==> config.mk <==
export PLATFORM = ihp-sg13g2
export DESIGN_NAME = imem_loader_flat
export DESIGN_NICKNAME = d
export VERILOG_FILES = /design/src/rtl/imem_loader_pkg.sv /design/src/rtl/imem_loader_if.sv /design/src/rtl/imem_loader.sv /design/src/flat_wrapper.sv
export SDC_FILE = /design/constraint.sdc
export NUM_CORES = 1
export LEC_CHECK = 0
export BUFFER_PORTS_ARGS = -buffer_cell sg13g2_buf_2
export CAP_MARGIN = 40
export CORE_ASPECT_RATIO = 0.9
export CORE_UTILIZATION = 45
export CTS_BUF_LIST = sg13g2_buf_2 sg13g2_buf_4 sg13g2_buf_8
export CTS_CLUSTER_SIZE = 8
export DETAILED_ROUTE_END_ITERATION = 6
export SYNTH_ARGS = -nofsm -noshare
export SYNTH_HDL_FRONTEND = slang
export SYNTH_SLANG_ARGS = --single-unit
export TNS_END_PERCENT = 10
==> constraint.sdc <==
create_clock -name clk -period 2.45 [get_ports clk]
set_input_delay 0 -clock clk [delete_from_list [all_inputs] [get_ports clk]]
set_output_delay 0 -clock clk [all_outputs]
set_load 0.1 [all_outputs]
==> src/rtl/imem_loader_pkg.sv <==
// Shared definitions for the instruction-memory loader and the fetch unit:
// FSM encoding, fetch base address, header length and per-state status flags.
package imem_loader_pkg;

  typedef enum logic [2:0] {
    S_IDLE   = 3'd0,
    S_HDR_HI = 3'd1,
    S_HDR_LO = 3'd2,
    S_DATA   = 3'd3,
    S_CSUM   = 3'd4,
    S_DONE   = 3'd5,
    S_ERR    = 3'd6
  } state_t;

  localparam logic [31:0] IM_BASE = 32'h0000_3000;
  localparam int          HDR_LEN = 2;

  typedef struct packed {
    logic in_ready;
    logic busy;
    logic done;
    logic err;
    logic cpu_hold;
  } status_t;

  // Status flags are a pure function of the state being entered, so the
  // loader can register them alongside the state itself.
  function automatic status_t status_of(state_t s);
    status_t r;
    r          = '0;
    r.in_ready = (s == S_HDR_HI) || (s == S_HDR_LO) || (s == S_DATA) || (s == S_CSUM);
    r.busy     = r.in_ready;
    r.done     = (s == S_DONE);
    r.err      = (s == S_ERR);
    r.cpu_hold = (s != S_DONE);
    return r;
  endfunction

  // Fetch address of a byte held in instruction memory.
  function automatic logic [31:0] fetch_addr(logic [31:0] byte_addr);
    return IM_BASE + byte_addr;
  endfunction

endpackage

==> src/rtl/imem_loader_if.sv <==
// Byte stream into the loader and byte-write port out to instruction memory.
// Handshake: a byte moves on a rising clk edge where in_valid and in_ready are both high.
interface imem_loader_if #(
  parameter int ADDR_W = 10
) ();
  logic              in_valid;
  logic [7:0]        in_data;
  logic              in_ready;
  logic              im_we;
  logic [ADDR_W-1:0] im_addr;
  logic [7:0]        im_wdata;

  modport master (
    input  in_valid, in_data,
    output in_ready, im_we, im_addr, im_wdata
  );

  modport slave (
    output in_valid, in_data,
    input  in_ready, im_we, im_addr, im_wdata
  );
endinterface

==> src/rtl/imem_loader.sv <==
// Loads a counted, checksummed byte stream into instruction memory while
// holding the processor in reset; releases it once the checksum matches.
module imem_loader
  import imem_loader_pkg::*;
#(
  parameter int IM_BYTES = 1024,
  parameter int ADDR_W   = 10
) (
  input  logic            clk,
  input  logic            reset,
  input  logic            start,
  imem_loader_if.master   bus,
  output logic            cpu_hold,
  output logic            busy,
  output logic            done,
  output logic            err,
  output state_t          state_dbg
);

  localparam int          CNT_W     = ADDR_W + 1;
  localparam logic [15:0] MAX_WORDS = 16'(IM_BYTES / 4);

  state_t           state;
  status_t          st;
  logic [7:0]       count_hi;
  logic [CNT_W-1:0] byte_cnt;
  logic [CNT_W-1:0] total_bytes;
  logic [7:0]       sum;
  logic [15:0]      n_words;

  assign n_words      = {count_hi, bus.in_data};
  assign bus.in_ready = st.in_ready;
  assign cpu_hold     = st.cpu_hold;
  assign busy         = st.busy;
  assign done         = st.done;
  assign err          = st.err;
  assign state_dbg    = state;

  // in_ready is high exactly in the accepting states, so in_valid alone
  // marks a transfer inside those branches.
  always_ff @(posedge clk or posedge reset) begin
    if (reset) begin
      state        <= S_IDLE;
      st           <= status_of(S_IDLE);
      count_hi     <= '0;
      byte_cnt     <= '0;
      total_bytes  <= '0;
      sum          <= '0;
      bus.im_we    <= 1'b0;
      bus.im_addr  <= '0;
      bus.im_wdata <= '0;
    end else begin
      bus.im_we <= 1'b0;
      case (state)
        S_IDLE, S_DONE, S_ERR: begin
          if (start) begin
            state    <= S_HDR_HI;
            st       <= status_of(S_HDR_HI);
            byte_cnt <= '0;
            sum      <= '0;
          end
        end
        S_HDR_HI: begin
          if (bus.in_valid) begin
            count_hi <= bus.in_data;
            state    <= S_HDR_LO;
            st       <= status_of(S_HDR_LO);
          end
        end
        S_HDR_LO: begin
          if (bus.in_valid) begin
            total_bytes <= CNT_W'({n_words, 2'b00});
            if (n_words > MAX_WORDS) begin
              state <= S_ERR;
              st    <= status_of(S_ERR);
            end else if (n_words == 16'd0) begin
              state <= S_CSUM;
              st    <= status_of(S_CSUM);
            end else begin
              state <= S_DATA;
              st    <= status_of(S_DATA);
            end
          end
        end
        S_DATA: begin
          if (bus.in_valid) begin
            bus.im_we    <= 1'b1;
            bus.im_addr  <= byte_cnt[ADDR_W-1:0];
            bus.im_wdata <= bus.in_data;
            sum          <= sum + bus.in_data;
            byte_cnt     <= byte_cnt + 1'b1;
            if (byte_cnt + 1'b1 == total_bytes) begin
              state <= S_CSUM;
              st    <= status_of(S_CSUM);
            end
          end
        end
        S_CSUM: begin
          if (bus.in_valid) begin
            if (8'(sum + bus.in_data) == 8'd0) begin
              state <= S_DONE;
              st    <= status_of(S_DONE);
            end else begin
              state <= S_ERR;
              st    <= status_of(S_ERR);
            end
          end
        end
        default: begin
          state <= S_IDLE;
          st    <= status_of(S_IDLE);
        end
      endcase
    end
  end

endmodule

==> src/flat_wrapper.sv <==
// flat-port wrapper written by rule: the top's interface ports become plain ports
module imem_loader_flat import imem_loader_pkg::*;
#(
  parameter int IM_BYTES = 1024,
  parameter int ADDR_W   = 10
)
  (clk, reset, start, cpu_hold, busy, done, err, state_dbg, bus_in_valid, bus_in_data, bus_in_ready, bus_im_we, bus_im_addr, bus_im_wdata);
  imem_loader_if #(.ADDR_W(ADDR_W)) bus_i ();
  input  logic clk;
  input  logic reset;
  input  logic start;
  output logic cpu_hold;
  output logic busy;
  output logic done;
  output logic err;
  output state_t state_dbg;
  input wire logic [$bits(bus_i.in_valid)-1:0] bus_in_valid;
  input wire logic [$bits(bus_i.in_data)-1:0] bus_in_data;
  output wire logic [$bits(bus_i.in_ready)-1:0] bus_in_ready;
  output wire logic [$bits(bus_i.im_we)-1:0] bus_im_we;
  output wire logic [$bits(bus_i.im_addr)-1:0] bus_im_addr;
  output wire logic [$bits(bus_i.im_wdata)-1:0] bus_im_wdata;
  assign bus_i.in_valid = bus_in_valid;
  assign bus_i.in_data = bus_in_data;
  assign bus_in_ready = bus_i.in_ready;
  assign bus_im_we = bus_i.im_we;
  assign bus_im_addr = bus_i.im_addr;
  assign bus_im_wdata = bus_i.im_wdata;
  imem_loader #(.IM_BYTES(IM_BYTES), .ADDR_W(ADDR_W)) u_core (.clk(clk), .reset(reset), .start(start), .bus(bus_i), .cpu_hold(cpu_hold), .busy(busy), .done(done), .err(err), .state_dbg(state_dbg));
endmodule
## Yosys cells after proc, flatten, opt, wreduce, memory -nomap -nowiden

Cells that the tools add are included.

| storage, ports and cells | value |
|---|---|
| bits in registers | 63 |
| output and inout bits | 27 |
| logic and storage cells | 66 |

| operators by class | value |
|---|---|
| $add $sub $neg | 2 |
| $lt $le $gt $ge | 1 |
| eq/ne operators | 13 |
| multiplexer cells | 27 |
| reduce and logical (&&, ||, !) cells | 10 |

Operators with widths:

| operator | count |
|---|---|
| $mux 5 | 7 |
| $mux 3 | 9 |
| $pmux 5 s5 | 1 |
| $mux 11 | 2 |
| $pmux 11 s2 | 1 |
| $gt 16x9->1 const B | 1 |
| $logic_not 16->1 | 1 |
| $mux 8 | 2 |
| $pmux 8 s2 | 1 |
| $pmux 3 s5 | 1 |
| $add 11x1->11 const B | 1 |
| $eq 11x11->1 | 1 |
| $ne 2x2->1 const B | 5 |
| $eq 3x3->1 const B | 3 |
| $add 8x8->8 | 1 |
| $logic_not 8->1 | 1 |
| $eq 3x2->1 const B | 2 |
| $reduce_and 2->1 | 3 |
| $reduce_and 6->1 | 1 |
| $eq 3x1->1 const B | 1 |
| $logic_not 3->1 | 1 |
| $reduce_and 3->1 | 1 |
| $reduce_or 3->1 | 1 |
| $mux 1 | 2 |
| 3 further kinds | 3 |

## Logic depth before layout (Yosys ltp)

Gate-level depths: netlist of run 1.

| depth | value |
|---|---|
| depth in word-level cells | 5 |
| mapped depth | 11 |
| gate-level depth less buffers | 8 |

## Worst setup path before layout of run 1

No wires, ideal clock.

| path | value |
|---|---|
| path kind | reg2reg |
| start point | register u_core.state[0] (netlist: u_core.state_dbg[0]) |
| end point | register u_core.st, in the netlist u_core.err |
| setup time | 0.119 ns |
| data arrival time | 1.733 ns |
| data required time | 2.331 ns |
| slack | 0.598 ns |
| cell stages (with the launch flop) | 11 |
| clock period less this slack | 1.852 ns |
| cells stage by stage | dfrbpq_1 -> buf_1 -> or2_1 -> a21oi_1 -> a21oi_1 -> and4_1 -> and4_1 -> a21o_1 -> buf_4 -> mux2_1 -> a21o_1 |

| on the way | value |
|---|---|
| cells in the longest elaborated chain, start to end | 4 |
| elaborated cells between the ends (all ways) | 16 |

Ends and longest elaborated chain:

| what | line | RTL |
|---|---|---|
| start, declared | imem_loader.sv:23 | `state_t state;` |
| start signal, assigned | imem_loader.sv:43 | `state <= S_IDLE;` |
| start signal, assigned | imem_loader.sv:57 | `state <= S_HDR_HI;` |
| start signal, assigned | imem_loader.sv:66 | `state <= S_HDR_LO;` |
| $eq 3x3->1 / $logic_not 3->1 (equally long branches) | imem_loader.sv:54 | `case (state)` |
| $reduce_or 3->1 | imem_loader.sv:54 |  |
| $ne 2x2->1 (no line) | - |  |
| $reduce_and 6->1 (no line) | - |  |
| end signal, assigned | imem_loader.sv:58 | `st <= status_of(S_HDR_HI);` |
| end signal, assigned | imem_loader.sv:67 | `st <= status_of(S_HDR_LO);` |
| end signal, assigned | imem_loader.sv:75 | `st <= status_of(S_ERR);` |
| end, declared | imem_loader.sv:24 | `status_t st;` |

Parallel ways exist; a longest one is shown, timed or not.
A chain may end at the register's enable or synchronous reset.

## Worst setup path in the final report of run 1

| path | value |
|---|---|
| start point | register u_core.byte_cnt[1] |
| end point | register u_core.state[0] (netlist: u_core.state_dbg[0]) |

| on the way | value |
|---|---|
| cells in the longest elaborated chain, start to end | 4 |

Ends and longest elaborated chain:

| what | line | RTL |
|---|---|---|
| start, declared | imem_loader.sv:26 | `logic [CNT_W-1:0] byte_cnt;` |
| start signal, assigned | imem_loader.sv:91 | `byte_cnt <= byte_cnt + 1'b1;` |
| $add 11x1->11 | imem_loader.sv:92 | `if (byte_cnt + 1'b1 == total_bytes) begin` |
| $eq 11x11->1 | imem_loader.sv:92 |  |
| $ne 2x1->1 (no line) | - |  |
| $reduce_and 6->1 (no line) | - |  |
| end signal, assigned | imem_loader.sv:93 | `state <= S_CSUM;` |
| end signal, assigned | imem_loader.sv:101 | `state <= S_DONE;` |
| end signal, assigned | imem_loader.sv:104 | `state <= S_ERR;` |

Every way passes these cells.

==> results_dict.tcl, run 1 <==
set metrics [dict create \
    status "finished, violations left" \
    violations "max-fanout violations" \
    synthFlopType "dfrbpq_1" \
    timing.fmax_mhz 505 \
    cp_top_family "simple AND/OR/NAND/NOR gates" \
    synth_compound_area_share_pct 15.1 \
    grt_start_max_net_pins 17 \
    synth_cell_types 30 \
    die_w_um 161 \
    cts_buffer_depth 2 \
    antenna_cells 0 \
    hold_class "input port to flip-flop" \
    synth_comb_area_leader "simple AND/OR/NAND/NOR gates" \
    cp_cell_sequence "nand4_1 -> nor4_2 -> a21oi_1 -> o21ai_1 -> and4_1 -> a21o_1 -> mux2_1 -> a221oi_1" \
    ys_top_cells_by_area "dfrbpq_1 47%, o21ai_1 9.5%, mux2_1 8.8%" \
    die_area_sq_um 23800 \
    taps 0 \
    first_pass_iters 4 \
    synth.most_common_cell "o21ai_1" \
    drt_iter0_markers 280 \
    vias_per_cell 6.32 \
    syn_inst 389 \
    grt_pass1_wl_mm 19.2 \
    finalNetCount 475 \
    irDropWorstVdd_mv 5.88 \
    netlist.area_leader.share_pct 47.4 \
    reg2reg_slack_ns 0.47 \
    cts-buffers-inserted 17 \
    ant_nets 0 \
    finalHoldViolations 0 \
    drive_gt1_share_pct 12.7 \
    final_max_slew_viol_count 0 \
    clk_latency_ns 0.33 \
    crit_type "flip-flop to flip-flop" \
    period_share_pct 80.8 \
    syn_to_final_growth_pct 14.1 \
    vias 2927 \
    synth.ff_latch_count 62 \
    clock_skew_ns 0.00407 \
    leakagePower_nw 443 \
    timing.rr.start "u_core.byte_cnt[1]$_DFFE_PP0P_" \
    worstSetupStartpoint "u_core.byte_cnt[1]$_DFFE_PP0P_" \
    path_clk_slew_ns 0.03 \
    critPathMaxStageDelay_ns 0.36 \
    wl_metal4_um 288 \
    synth-simple-area-share_pct 18.3 \
    cp_num_cells 8 \
    ios 39 \
    io_buffers 38 \
    setup_tns_ns 0 \
    cp_max_fo 7 \
    r2r_cells 8 \
    fanout_violations 1 \
    route.detailed.drc 0 \
    synthesis.nets 401 \
    clockRootBuffer "buf_4" \
    worstMarginPinSlew_ns 0.526 \
    end_kind "flip-flop" \
    fp-row-count 29 \
    initial_core_util_pct 46.6 \
    synth_top_area_cell "dfrbpq_1" \
    grt_use_total_pct 7.12 \
    grt_remaining_overflow 0 \
    yosysSeqAreaShare_pct 47.4 \
    core_area_sq_um 13700 \
    grt_pass1_vias 3005 \
    avgSynthCellArea_sq_um 16.5 \
    synth_commonest_cells "67 x o21ai_1, 62 x dfrbpq_1, 36 x nand2_1" \
    cts_setup_buffers 0 \
    r2r_end "u_core.state_dbg[0]$_DFFE_PP0P_" \
    drv_cap 0 \
    finalCriticalPeriod_ns 1.98 \
    metal3WireLength_mm 5.07 \
    path_buf_inv 0 \
    p_total_mw 4.19 \
    synthMuxAreaShare_pct 9.41 \
    antenna_found_initial 0 \
    slew-limit-headroom_pct 79.0 \
    cp.arrival_ns 2.16 \
    cts_tree "built" \
    cpMaxStageDelayCell "nor4_2" \
    required_ns 2.63 \
    start_kind "flip-flop" \
    rsz0062_at_grt "false" \
    power.density_nw_per_um2 573 \
    hpwlAfterDp_mm 9.03 \
    gp_congestion 0.464 \
    metal2_length_mm 6.45 \
    wl_per_cell_um 25.6 \
    setup_viol 0 \
    dr.max_layer_used "Metal5" \
    syn_area_sq_um 6400 \
    routed_wl_mm 11.9 \
    dieHeight_um 148 \
    yosysWarnings 1 \
    yosys.area_share.xor_xnor_pct 4.31 \
    htreeDepth 4 \
    endpoint "u_core.state_dbg[0]$_DFFE_PP0P_" \
    clock_sinks 62 \
]
[stage by stage]
step | cells | hold WS [ns] | area [sq um] | setup slack, ns | utilization, %
after floorplan | 389 | 0.129 | 6400 | 0.598 | -
after global placement | 436 | 0.253 | 6770 | 0.579 | 49.3
after detailed placement | 436 | 0.255 | 6770 | 0.506 | 49.3
after CTS | 463 | 0.0482 | 7310 | 0.487 | 53.2
after global routing | 463 | 0.0501 | 7310 | 0.331 | 53.2
final | 463 | 0.0631 | 7310 | 0.470 | 53.2
[kinds of logic (layout without fill, tap and decap cells)]
kind of cell | Yosys count | after routing
XOR/XNOR | 19 | 19
flip-flops | 62 | 62
buffers and inverters | 48 | 122
AO/OA/AOI/OAI | 100 | 100
AND/OR/NAND/NOR | 127 | 127
multiplexers | 33 | 33
[state kept, by name (all words and copies together), names as in the netlist]
register / flops
u_core.state_dbg: 3
u_core.count_hi: 8
u_core.cpu_hold: 1
u_core.sum: 8
u_core.bus.im_addr: 10
u_core.err: 1
u_core.total_bytes: 9
u_core.busy: 1
u_core.bus.im_wdata: 8
u_core.bus.im_we: 1
u_core.byte_cnt: 11
u_core.done: 1
[layout by cell type, fill, tap and decap left out, types with 9 or more instances in the layout]
| cell | n |
|---|---|
| xnor2_1 | 14 |
| buf_1 | 36 |
| a21oi_1 | 18 |
| nand2_1 | 36 |
| dfrbpq_1 | 62 |
| buf_8 | 16 |
| inv_1 | 22 |
| buf_2 | 39 |
| a21o_1 | 9 |
| nor2_1 | 22 |
| nor3_1 | 10 |
| nand3_1 | 11 |
| and2_1 | 9 |
| o21ai_1 | 67 |
| mux2_1 | 31 |
[layer usage]
layer	global-route usage (%)	vias up
Metal1	-	1550
Metal2	18.5	1329
Metal3	10.9	43
Metal4	0	5
Metal5	0	-
[worst min-delay path: stages]
cell and delay (ns):
buf_2 0.06, buf_1 0.15, mux2_1 0.14
[area by class of cell]
cell class	count	area, sq um
fillers	775	6430
flip-flops and latches	62	3040
multi-input cells	279	3010
repair buffers	83	746
clock buffers	17	392
inverters	20	109
clock inverters	2	10.9
[worst min path at each step]
stage	from	endpoint	slack (ns)	cells after the start
global placement	bus_in_data[0]	u_core.sum[0]$_DFFE_PP0P_	0.25	3
global route	bus_in_data[6]	u_core.total_bytes[8]$_DFFE_PP0P_	0.05	3
detailed placement	bus_in_data[0]	u_core.sum[0]$_DFFE_PP0P_	0.26	3
finish	bus_in_data[6]	u_core.total_bytes[8]$_DFFE_PP0P_	0.06	3
floorplan	bus_in_data[2]	u_core.total_bytes[4]$_DFFE_PP0P_	0.13	1
CTS	bus_in_data[6]	u_core.total_bytes[8]$_DFFE_PP0P_	0.05	3
[repair_timing]
item / CTS / global route
gates resized for setup: 0 / 0
hold buffers: 8 / 0
hold endpoints to repair: 15 / 0
setup endpoints to repair: 0 / 0
[where the power goes]
part | switching, mW | total [mW] | internal (mW)
Clock | 0.290 | 0.784 | 0.493
Combinational | 0.942 | 1.44 | 0.497
Sequential | 0.158 | 1.97 | 1.81
Total | 1.39 | 4.19 | 2.80
No activity file was read; power rests on OpenSTA's default activity.
==> run 2: changes to the inputs <==
--- a/config.mk
+++ b/config.mk
@@ -12,6 +12,7 @@
 export CTS_BUF_LIST = sg13g2_buf_2 sg13g2_buf_4 sg13g2_buf_8
 export CTS_CLUSTER_SIZE = 8
 export DETAILED_ROUTE_END_ITERATION = 6
+export PLACE_DENSITY = 0.67
 export SYNTH_ARGS = -nofsm -noshare
 export SYNTH_HDL_FRONTEND = slang
 export SYNTH_SLANG_ARGS = --single-unit
==> constraint.sdc (replaced) <==
create_clock -name clk -period 1.6 [get_ports clk]
set_input_delay 0 -clock clk [delete_from_list [all_inputs] [get_ports clk]]
set_output_delay 0 -clock clk [all_outputs]
set_load 0.1 [all_outputs]
==> results_dict.tcl, run 2 (synthesis gave the netlist of run 1 again) <==
set metrics [dict create \
    clockRootBuffer "buf_4" \
    metal4_usage_pct 0 \
    worstMarginPinSlew_ns 0.290 \
    layout_commonest_cell "o21ai_1" \
    power.density_nw_per_um2 854 \
    path_buf_inv 2 \
    fp-row-count 29 \
    metal2_usage_pct 18.1 \
    final_cell_mix "67 x o21ai_1, 59 x dfrbpq_1, 56 x buf_1, 52 x buf_2, 36 x nand2_1" \
    rsz0062_at_grt "true" \
    globalRoutemetal3Util_pct 11.4 \
    ant_nets 0 \
    cts-buffers-inserted 17 \
    antenna_found_initial 0 \
    cpMaxStageDelayCell "o21ai_1" \
    hpwlAfterDp_mm 9.19 \
    required_ns 1.80 \
    switchingPower_mw 2.13 \
    routed_wl_mm 12.0 \
    io_buffers 38 \
    vias 3038 \
    status "finished, violations left" \
    clock_skew_ns 0.00456 \
    antenna_cells 0 \
    intPower_mw 4.36 \
    largest_reg_flops 11 \
    regMostFlops "u_core.byte_cnt" \
    period_share_pct 96.8 \
    finalHoldViolations 0 \
    setup_viol 0 \
    syn_to_final_growth_pct 18.7 \
    utilization_pct 55.3 \
    end_kind "flip-flop" \
    p_total_mw 6.49 \
    grt_remaining_overflow 0 \
    final_max_slew_viol_count 0 \
    wl_per_cell_um 24.2 \
    grt_use_total_pct 7.18 \
    crit_top_cell "o21ai_1" \
    crit_type "flip-flop to flip-flop" \
    grt_pass1_wl_mm 19.6 \
    sw_frac_of_total_pct 32.8 \
    drt_iter0_markers 243 \
    route.detailed.drc 0 \
    finalNetCount 508 \
    top_regs "u_core.byte_cnt: 11 flops, u_core.bus.im_addr: 10 flops, u_core.total_bytes: 9 flops" \
    violations "max-fanout violations" \
    clock_sinks 62 \
    grt_pass1_vias 3152 \
    p_comb_share_pct 35.2 \
    start_kind "flip-flop" \
    seqPwrFrac_pct 46.4 \
    clk_latency_ns 0.34 \
    die_area_sq_um 23800 \
    cts_buffer_depth 2 \
    die_w_um 161 \
    grt_busiest_layer "Metal2" \
    gp_congestion 0.461 \
    path_clk_slew_ns 0.03 \
    grt_start_max_net_pins 17 \
    irDropWorstVdd_mv 9.90 \
    drive_gt1_share_pct 16.3 \
    initial_core_util_pct 46.6 \
    first_pass_iters 4 \
    critPathMaxStageDelay_ns 0.24 \
    htreeDepth 4 \
    cp_cell_sequence "buf_1 -> nand3_1 -> nand3_1 -> o21ai_1 -> xnor2_1 -> o21ai_1 -> and4_1 -> o21ai_1 -> buf_2 -> a221oi_1" \
    vias_per_cell 6.13 \
    cp_top_family "compound AO/OA/AOI/OAI gates" \
    taps 0 \
    timing.fmax_mhz 646 \
    slew-limit-headroom_pct 88.4 \
    drv_cap 0 \
    core_area_sq_um 13700 \
    cts_tree "built" \
    finalCriticalPeriod_ns 1.55 \
    dieHeight_um 148 \
    ios 39 \
    pwr-share-clk_pct 18.5 \
    hold_class "input port to flip-flop" \
    cp.arrival_ns 1.75 \
    leakagePower_nw 431 \
    fanout_violations 1 \
    cp_max_fo 5 \
]
-- run 2: cell count changes in the layout (fill, tap and decap cells not counted), sizes merged --
cell and change:
buf +33
-- run 2: cell type report --
cell class / instances / area [sq um]
clock buffer: 17 / 392
multi-input combinational: 279 / 3030
clock inverter: 2 / 10.9
sequential: 62 / 3040
timing repair buffer: 116 / 1010
inverter: 20 / 111
fill: 742 / 6140
-- run 2: stage by stage --
stage / setup TNS, ns / setup slack, ns / cell area [sq um] / instances / hold slack [ns]
after global routing: -0.183 / -0.0686 / 7600 / 496 / 0.0426
after CTS: 0 / 0.000104 / 7540 / 493 / 0.0434
final: 0 / 0.0519 / 7600 / 496 / 0.0482
after floorplan: -2.05 / -0.137 / 6430 / 389 / 0.129
after global placement: -0.00328 / -0.00328 / 7000 / 466 / 0.242
after detailed placement: -0.128 / -0.0353 / 7000 / 466 / 0.244
-- run 2: tightest hold or removal path, stage by stage --
cell and delay (ns):
buf_2 0.06, buf_1 0.14, mux2_1 0.14
-- run 2: repair_timing --
item	4_1_cts	5_1_grt
cloned	0	0
gates resized for setup	2	13
setup buffers	0	3
endpoints found under the setup margin	7	11
pin swaps	0	11
endpoints found under the hold margin	16	0
hold buffers	8	0
-- run 2: final timing paths --
kind,from,to,slack (ns),cells after the start
worst max-delay path,u_core.sum[1]$_DFFE_PP0P_,u_core.state_dbg[0]$_DFFE_PP0P_,0.05,10
worst min-delay path,bus_in_data[6],u_core.bus.im_wdata[6]$_DFFE_PP0P_,0.05,3
worst max register to register,u_core.sum[1]$_DFFE_PP0P_,u_core.state_dbg[0]$_DFFE_PP0P_,0.05,10
worst min register to register,u_core.bus.im_addr[8]$_DFFE_PP0P_,u_core.bus.im_addr[8]$_DFFE_PP0P_,0.28,2
max in group asynchronous,reset,u_core.sum[2]$_DFFE_PP0P_,0.72,5
min in group asynchronous,reset,u_core.count_hi[7]$_DFFE_PP0P_,0.35,3
-- run 2: per-layer routing --
metal | up-vias | wire length (um)
Metal5 | - | 0
Metal4 | 0 | 443
Metal3 | 70 | 5280
Metal2 | 1349 | 6290
Metal1 | 1619 | -
-- run 2: power groups by stage --
stage / clock (mW) / combinational, mW / sequential [mW]
finish: 1.20 / 2.28 / 3.01
global route: 1.29 / 2.47 / 3.07
CTS: 1.22 / 2.27 / 3.01
detailed placement: 0 / 2.25 / 3.03
global placement: 0 / 2.21 / 3.02
floorplan: 0 / 1.29 / 3.54
==> run 3: changes to the inputs <==
--- a/config.mk
+++ b/config.mk
@@ -7,12 +7,14 @@
 export LEC_CHECK = 0
 export BUFFER_PORTS_ARGS = -buffer_cell sg13g2_buf_2
 export CAP_MARGIN = 40
+export CELL_PAD_IN_SITES_DETAIL_PLACEMENT = 1
+export CELL_PAD_IN_SITES_GLOBAL_PLACEMENT = 1
 export CORE_ASPECT_RATIO = 0.9
-export CORE_UTILIZATION = 45
+export CORE_UTILIZATION = 44
 export CTS_BUF_LIST = sg13g2_buf_2 sg13g2_buf_4 sg13g2_buf_8
 export CTS_CLUSTER_SIZE = 8
 export DETAILED_ROUTE_END_ITERATION = 6
-export PLACE_DENSITY = 0.67
+export PLACE_DENSITY_LB_ADDON = 0.1
 export SYNTH_ARGS = -nofsm -noshare
 export SYNTH_HDL_FRONTEND = slang
 export SYNTH_SLANG_ARGS = --single-unit
==> results_dict.tcl, run 3 (synthesis gave the netlist of run 1 again) <==
set metrics [dict create \
    multi_input_area_sq_um 3040 \
    reg2reg_slack_ns 0.003 \
    cp.arrival_ns 1.81 \
    rsz0062_at_grt "true" \
    grt_pass1_vias 3372 \
    irDropWorstVdd_mv 10.1 \
    required_ns 1.81 \
    start_kind "flip-flop" \
    final_max_slew_viol_count 0 \
    clock_skew_ns 0.00690 \
    grt_start_max_net_pins 17 \
    timing.fmax_mhz 626 \
    fanout_violations 1 \
    metal3WireLength_mm 5.82 \
    grt_remaining_overflow 0 \
    grt_pass1_wl_mm 22.2 \
    cts-buffers-inserted 17 \
    routed_wl_mm 13.9 \
    core_area_sq_um 13900 \
    cts_buffer_depth 2 \
    antenna_found_initial 0 \
    metal2_length_mm 7.59 \
    end_kind "flip-flop" \
    ios 39 \
    syn_to_final_growth_pct 20.7 \
    top_regs "u_core.byte_cnt: 11 flops, u_core.bus.im_addr: 10 flops, u_core.total_bytes: 9 flops" \
    setup_tns_ns 0 \
    period_share_pct 99.8 \
    die_area_sq_um 24200 \
    largest_reg_flops 11 \
    critPathMaxStageDelay_ns 0.20 \
    r2r_cells 11 \
    drt_iter0_markers 200 \
    clk_latency_ns 0.33 \
    grt_use_total_pct 8.04 \
    io_buffers 38 \
    cp_max_fo 5 \
    violations "max-fanout violations" \
    cpMaxStageDelayCell "nor4_2" \
    first_pass_iters 5 \
    finalHoldViolations 0 \
    wl_metal4_um 465 \
    status "finished, violations left" \
    drive_gt1_share_pct 16.7 \
    worstMarginPinSlew_ns 0.254 \
    fp-row-count 29 \
    taps 0 \
    gp_congestion 0.463 \
    wl_per_cell_um 27.3 \
    hold_ws_ns 0.0466 \
    worstHoldPathCells 3 \
    finalNetCount 521 \
    cts_tree "built" \
    htreeDepth 4 \
    min_from "bus_in_data[1]" \
    crit_type "flip-flop to flip-flop" \
    p_total_mw 6.62 \
    power.density_nw_per_um2 857 \
    die_w_um 162 \
    regArea_sq_um 3050 \
    path_clk_slew_ns 0.03 \
    regMostFlops "u_core.byte_cnt" \
    final_cell_mix "72 x buf_1, 67 x o21ai_1, 55 x dfrbpq_1, 48 x buf_2, 34 x nand2_1" \
    slew-limit-headroom_pct 89.9 \
    leakagePower_nw 385 \
    fillers 931 \
    r2r_end "u_core.state_dbg[1]$_DFFE_PP0P_" \
    ant_nets 0 \
    drv_cap 0 \
    clock_sinks 62 \
    antenna_cells 0 \
    hpwlAfterDp_mm 10.5 \
    layout_commonest_cell "buf_1" \
    dieHeight_um 149 \
    vias_per_cell 6.23 \
    hold_class "input port to flip-flop" \
    vias 3172 \
    finalCriticalPeriod_ns 1.60 \
    setup_viol 0 \
    initial_core_util_pct 46.1 \
    min_to "u_core.total_bytes[3]$_DFFE_PP0P_" \
    timing.rr.start "u_core.byte_cnt[2]$_DFFE_PP0P_" \
    route.detailed.drc 0 \
    clockRootBuffer "buf_4" \
    cp_cell_sequence "nand4_1 -> buf_2 -> nor4_2 -> buf_1 -> and3_1 -> o21ai_1 -> and4_1 -> a21o_2 -> buf_2 -> o21ai_1 -> a21o_1" \
]
## run 3: cell count changes in the layout (fill, tap and decap cells not counted), moves of 4 or more
cell      before  now
buf_1         56   72
buf_2         52   48
dfrbpq_1      59   55
dfrbpq_2       3    7
## run 3: critical path: cells and delay by family, from the launching register on
kind	cells	cell delay, ns
simple gates	4	0.56
compound gates	4	0.42
flops	1	0.19
buf+inv	3	0.33
## run 3: cell type report
cell class / count / share of cell area [%]
multi-input cells: 279 / 39.4
clock buffers: 17 / 5.07
inverters: 20 / 1.43
flip-flops and latches: 62 / 39.5
repair buffers: 129 / 14.5
clock inverters: 2 / 0.141
## run 3: timing repair
item / CTS / global route
gates resized for setup: 6 / 18
hold endpoints to repair: 13 / 0
endpoints found under the setup margin: 8 / 12
setup buffers: 2 / 12
hold buffers: 7 / 0
pin swaps: 5 / 18
## run 3: how the worst max path moves through the flow
stage               cells after the start                              end                       startpoint  slack, ns
floorplan                              10           u_core.err$_DFFE_PP0P_  u_core.state_dbg[0]$_DFFE_PP0P_      -0.14
global placement                        9  u_core.state_dbg[0]$_DFFE_PP0P_   u_core.byte_cnt[3]$_DFFE_PP0P_      -0.04
detailed placement                     10      u_core.cpu_hold$_DFFE_PP1P_   u_core.byte_cnt[3]$_DFFE_PP0P_      -0.07
CTS                                     9  u_core.state_dbg[0]$_DFFE_PP0P_        u_core.sum[2]$_DFFE_PP0P_      0.001
global route                            9        u_core.sum[7]$_DFFE_PP0P_        u_core.sum[1]$_DFFE_PP0P_      -0.15
finish                                 11  u_core.state_dbg[1]$_DFFE_PP0P_   u_core.byte_cnt[2]$_DFFE_PP0P_      0.003
## run 3: per-layer routing
metal	part of all wire [%]	GRT usage, %
Metal3	42	12.2
Metal5	0	0
Metal4	3.4	0.342
Metal2	55	20.7
## run 3: stage by stage
stage	cell area, sq um	setup WS, ns	util [%]	std cells
6_report	7720	0.00298	55.6	509
5_1_grt	7720	-0.146	55.6	509
4_1_cts	7560	0.00134	54.5	497
3_5_place_dp	7020	-0.0713	50.5	469
3_3_place_gp	7020	-0.0380	50.5	469
2_1_floorplan	6430	-0.137	-	389
## run 3: report_power, final
part           switching, mW  internal (mW)  total, mW
sequential             0.250           2.78       3.03
clock                  0.450          0.754       1.20
combinational           1.51          0.875       2.39
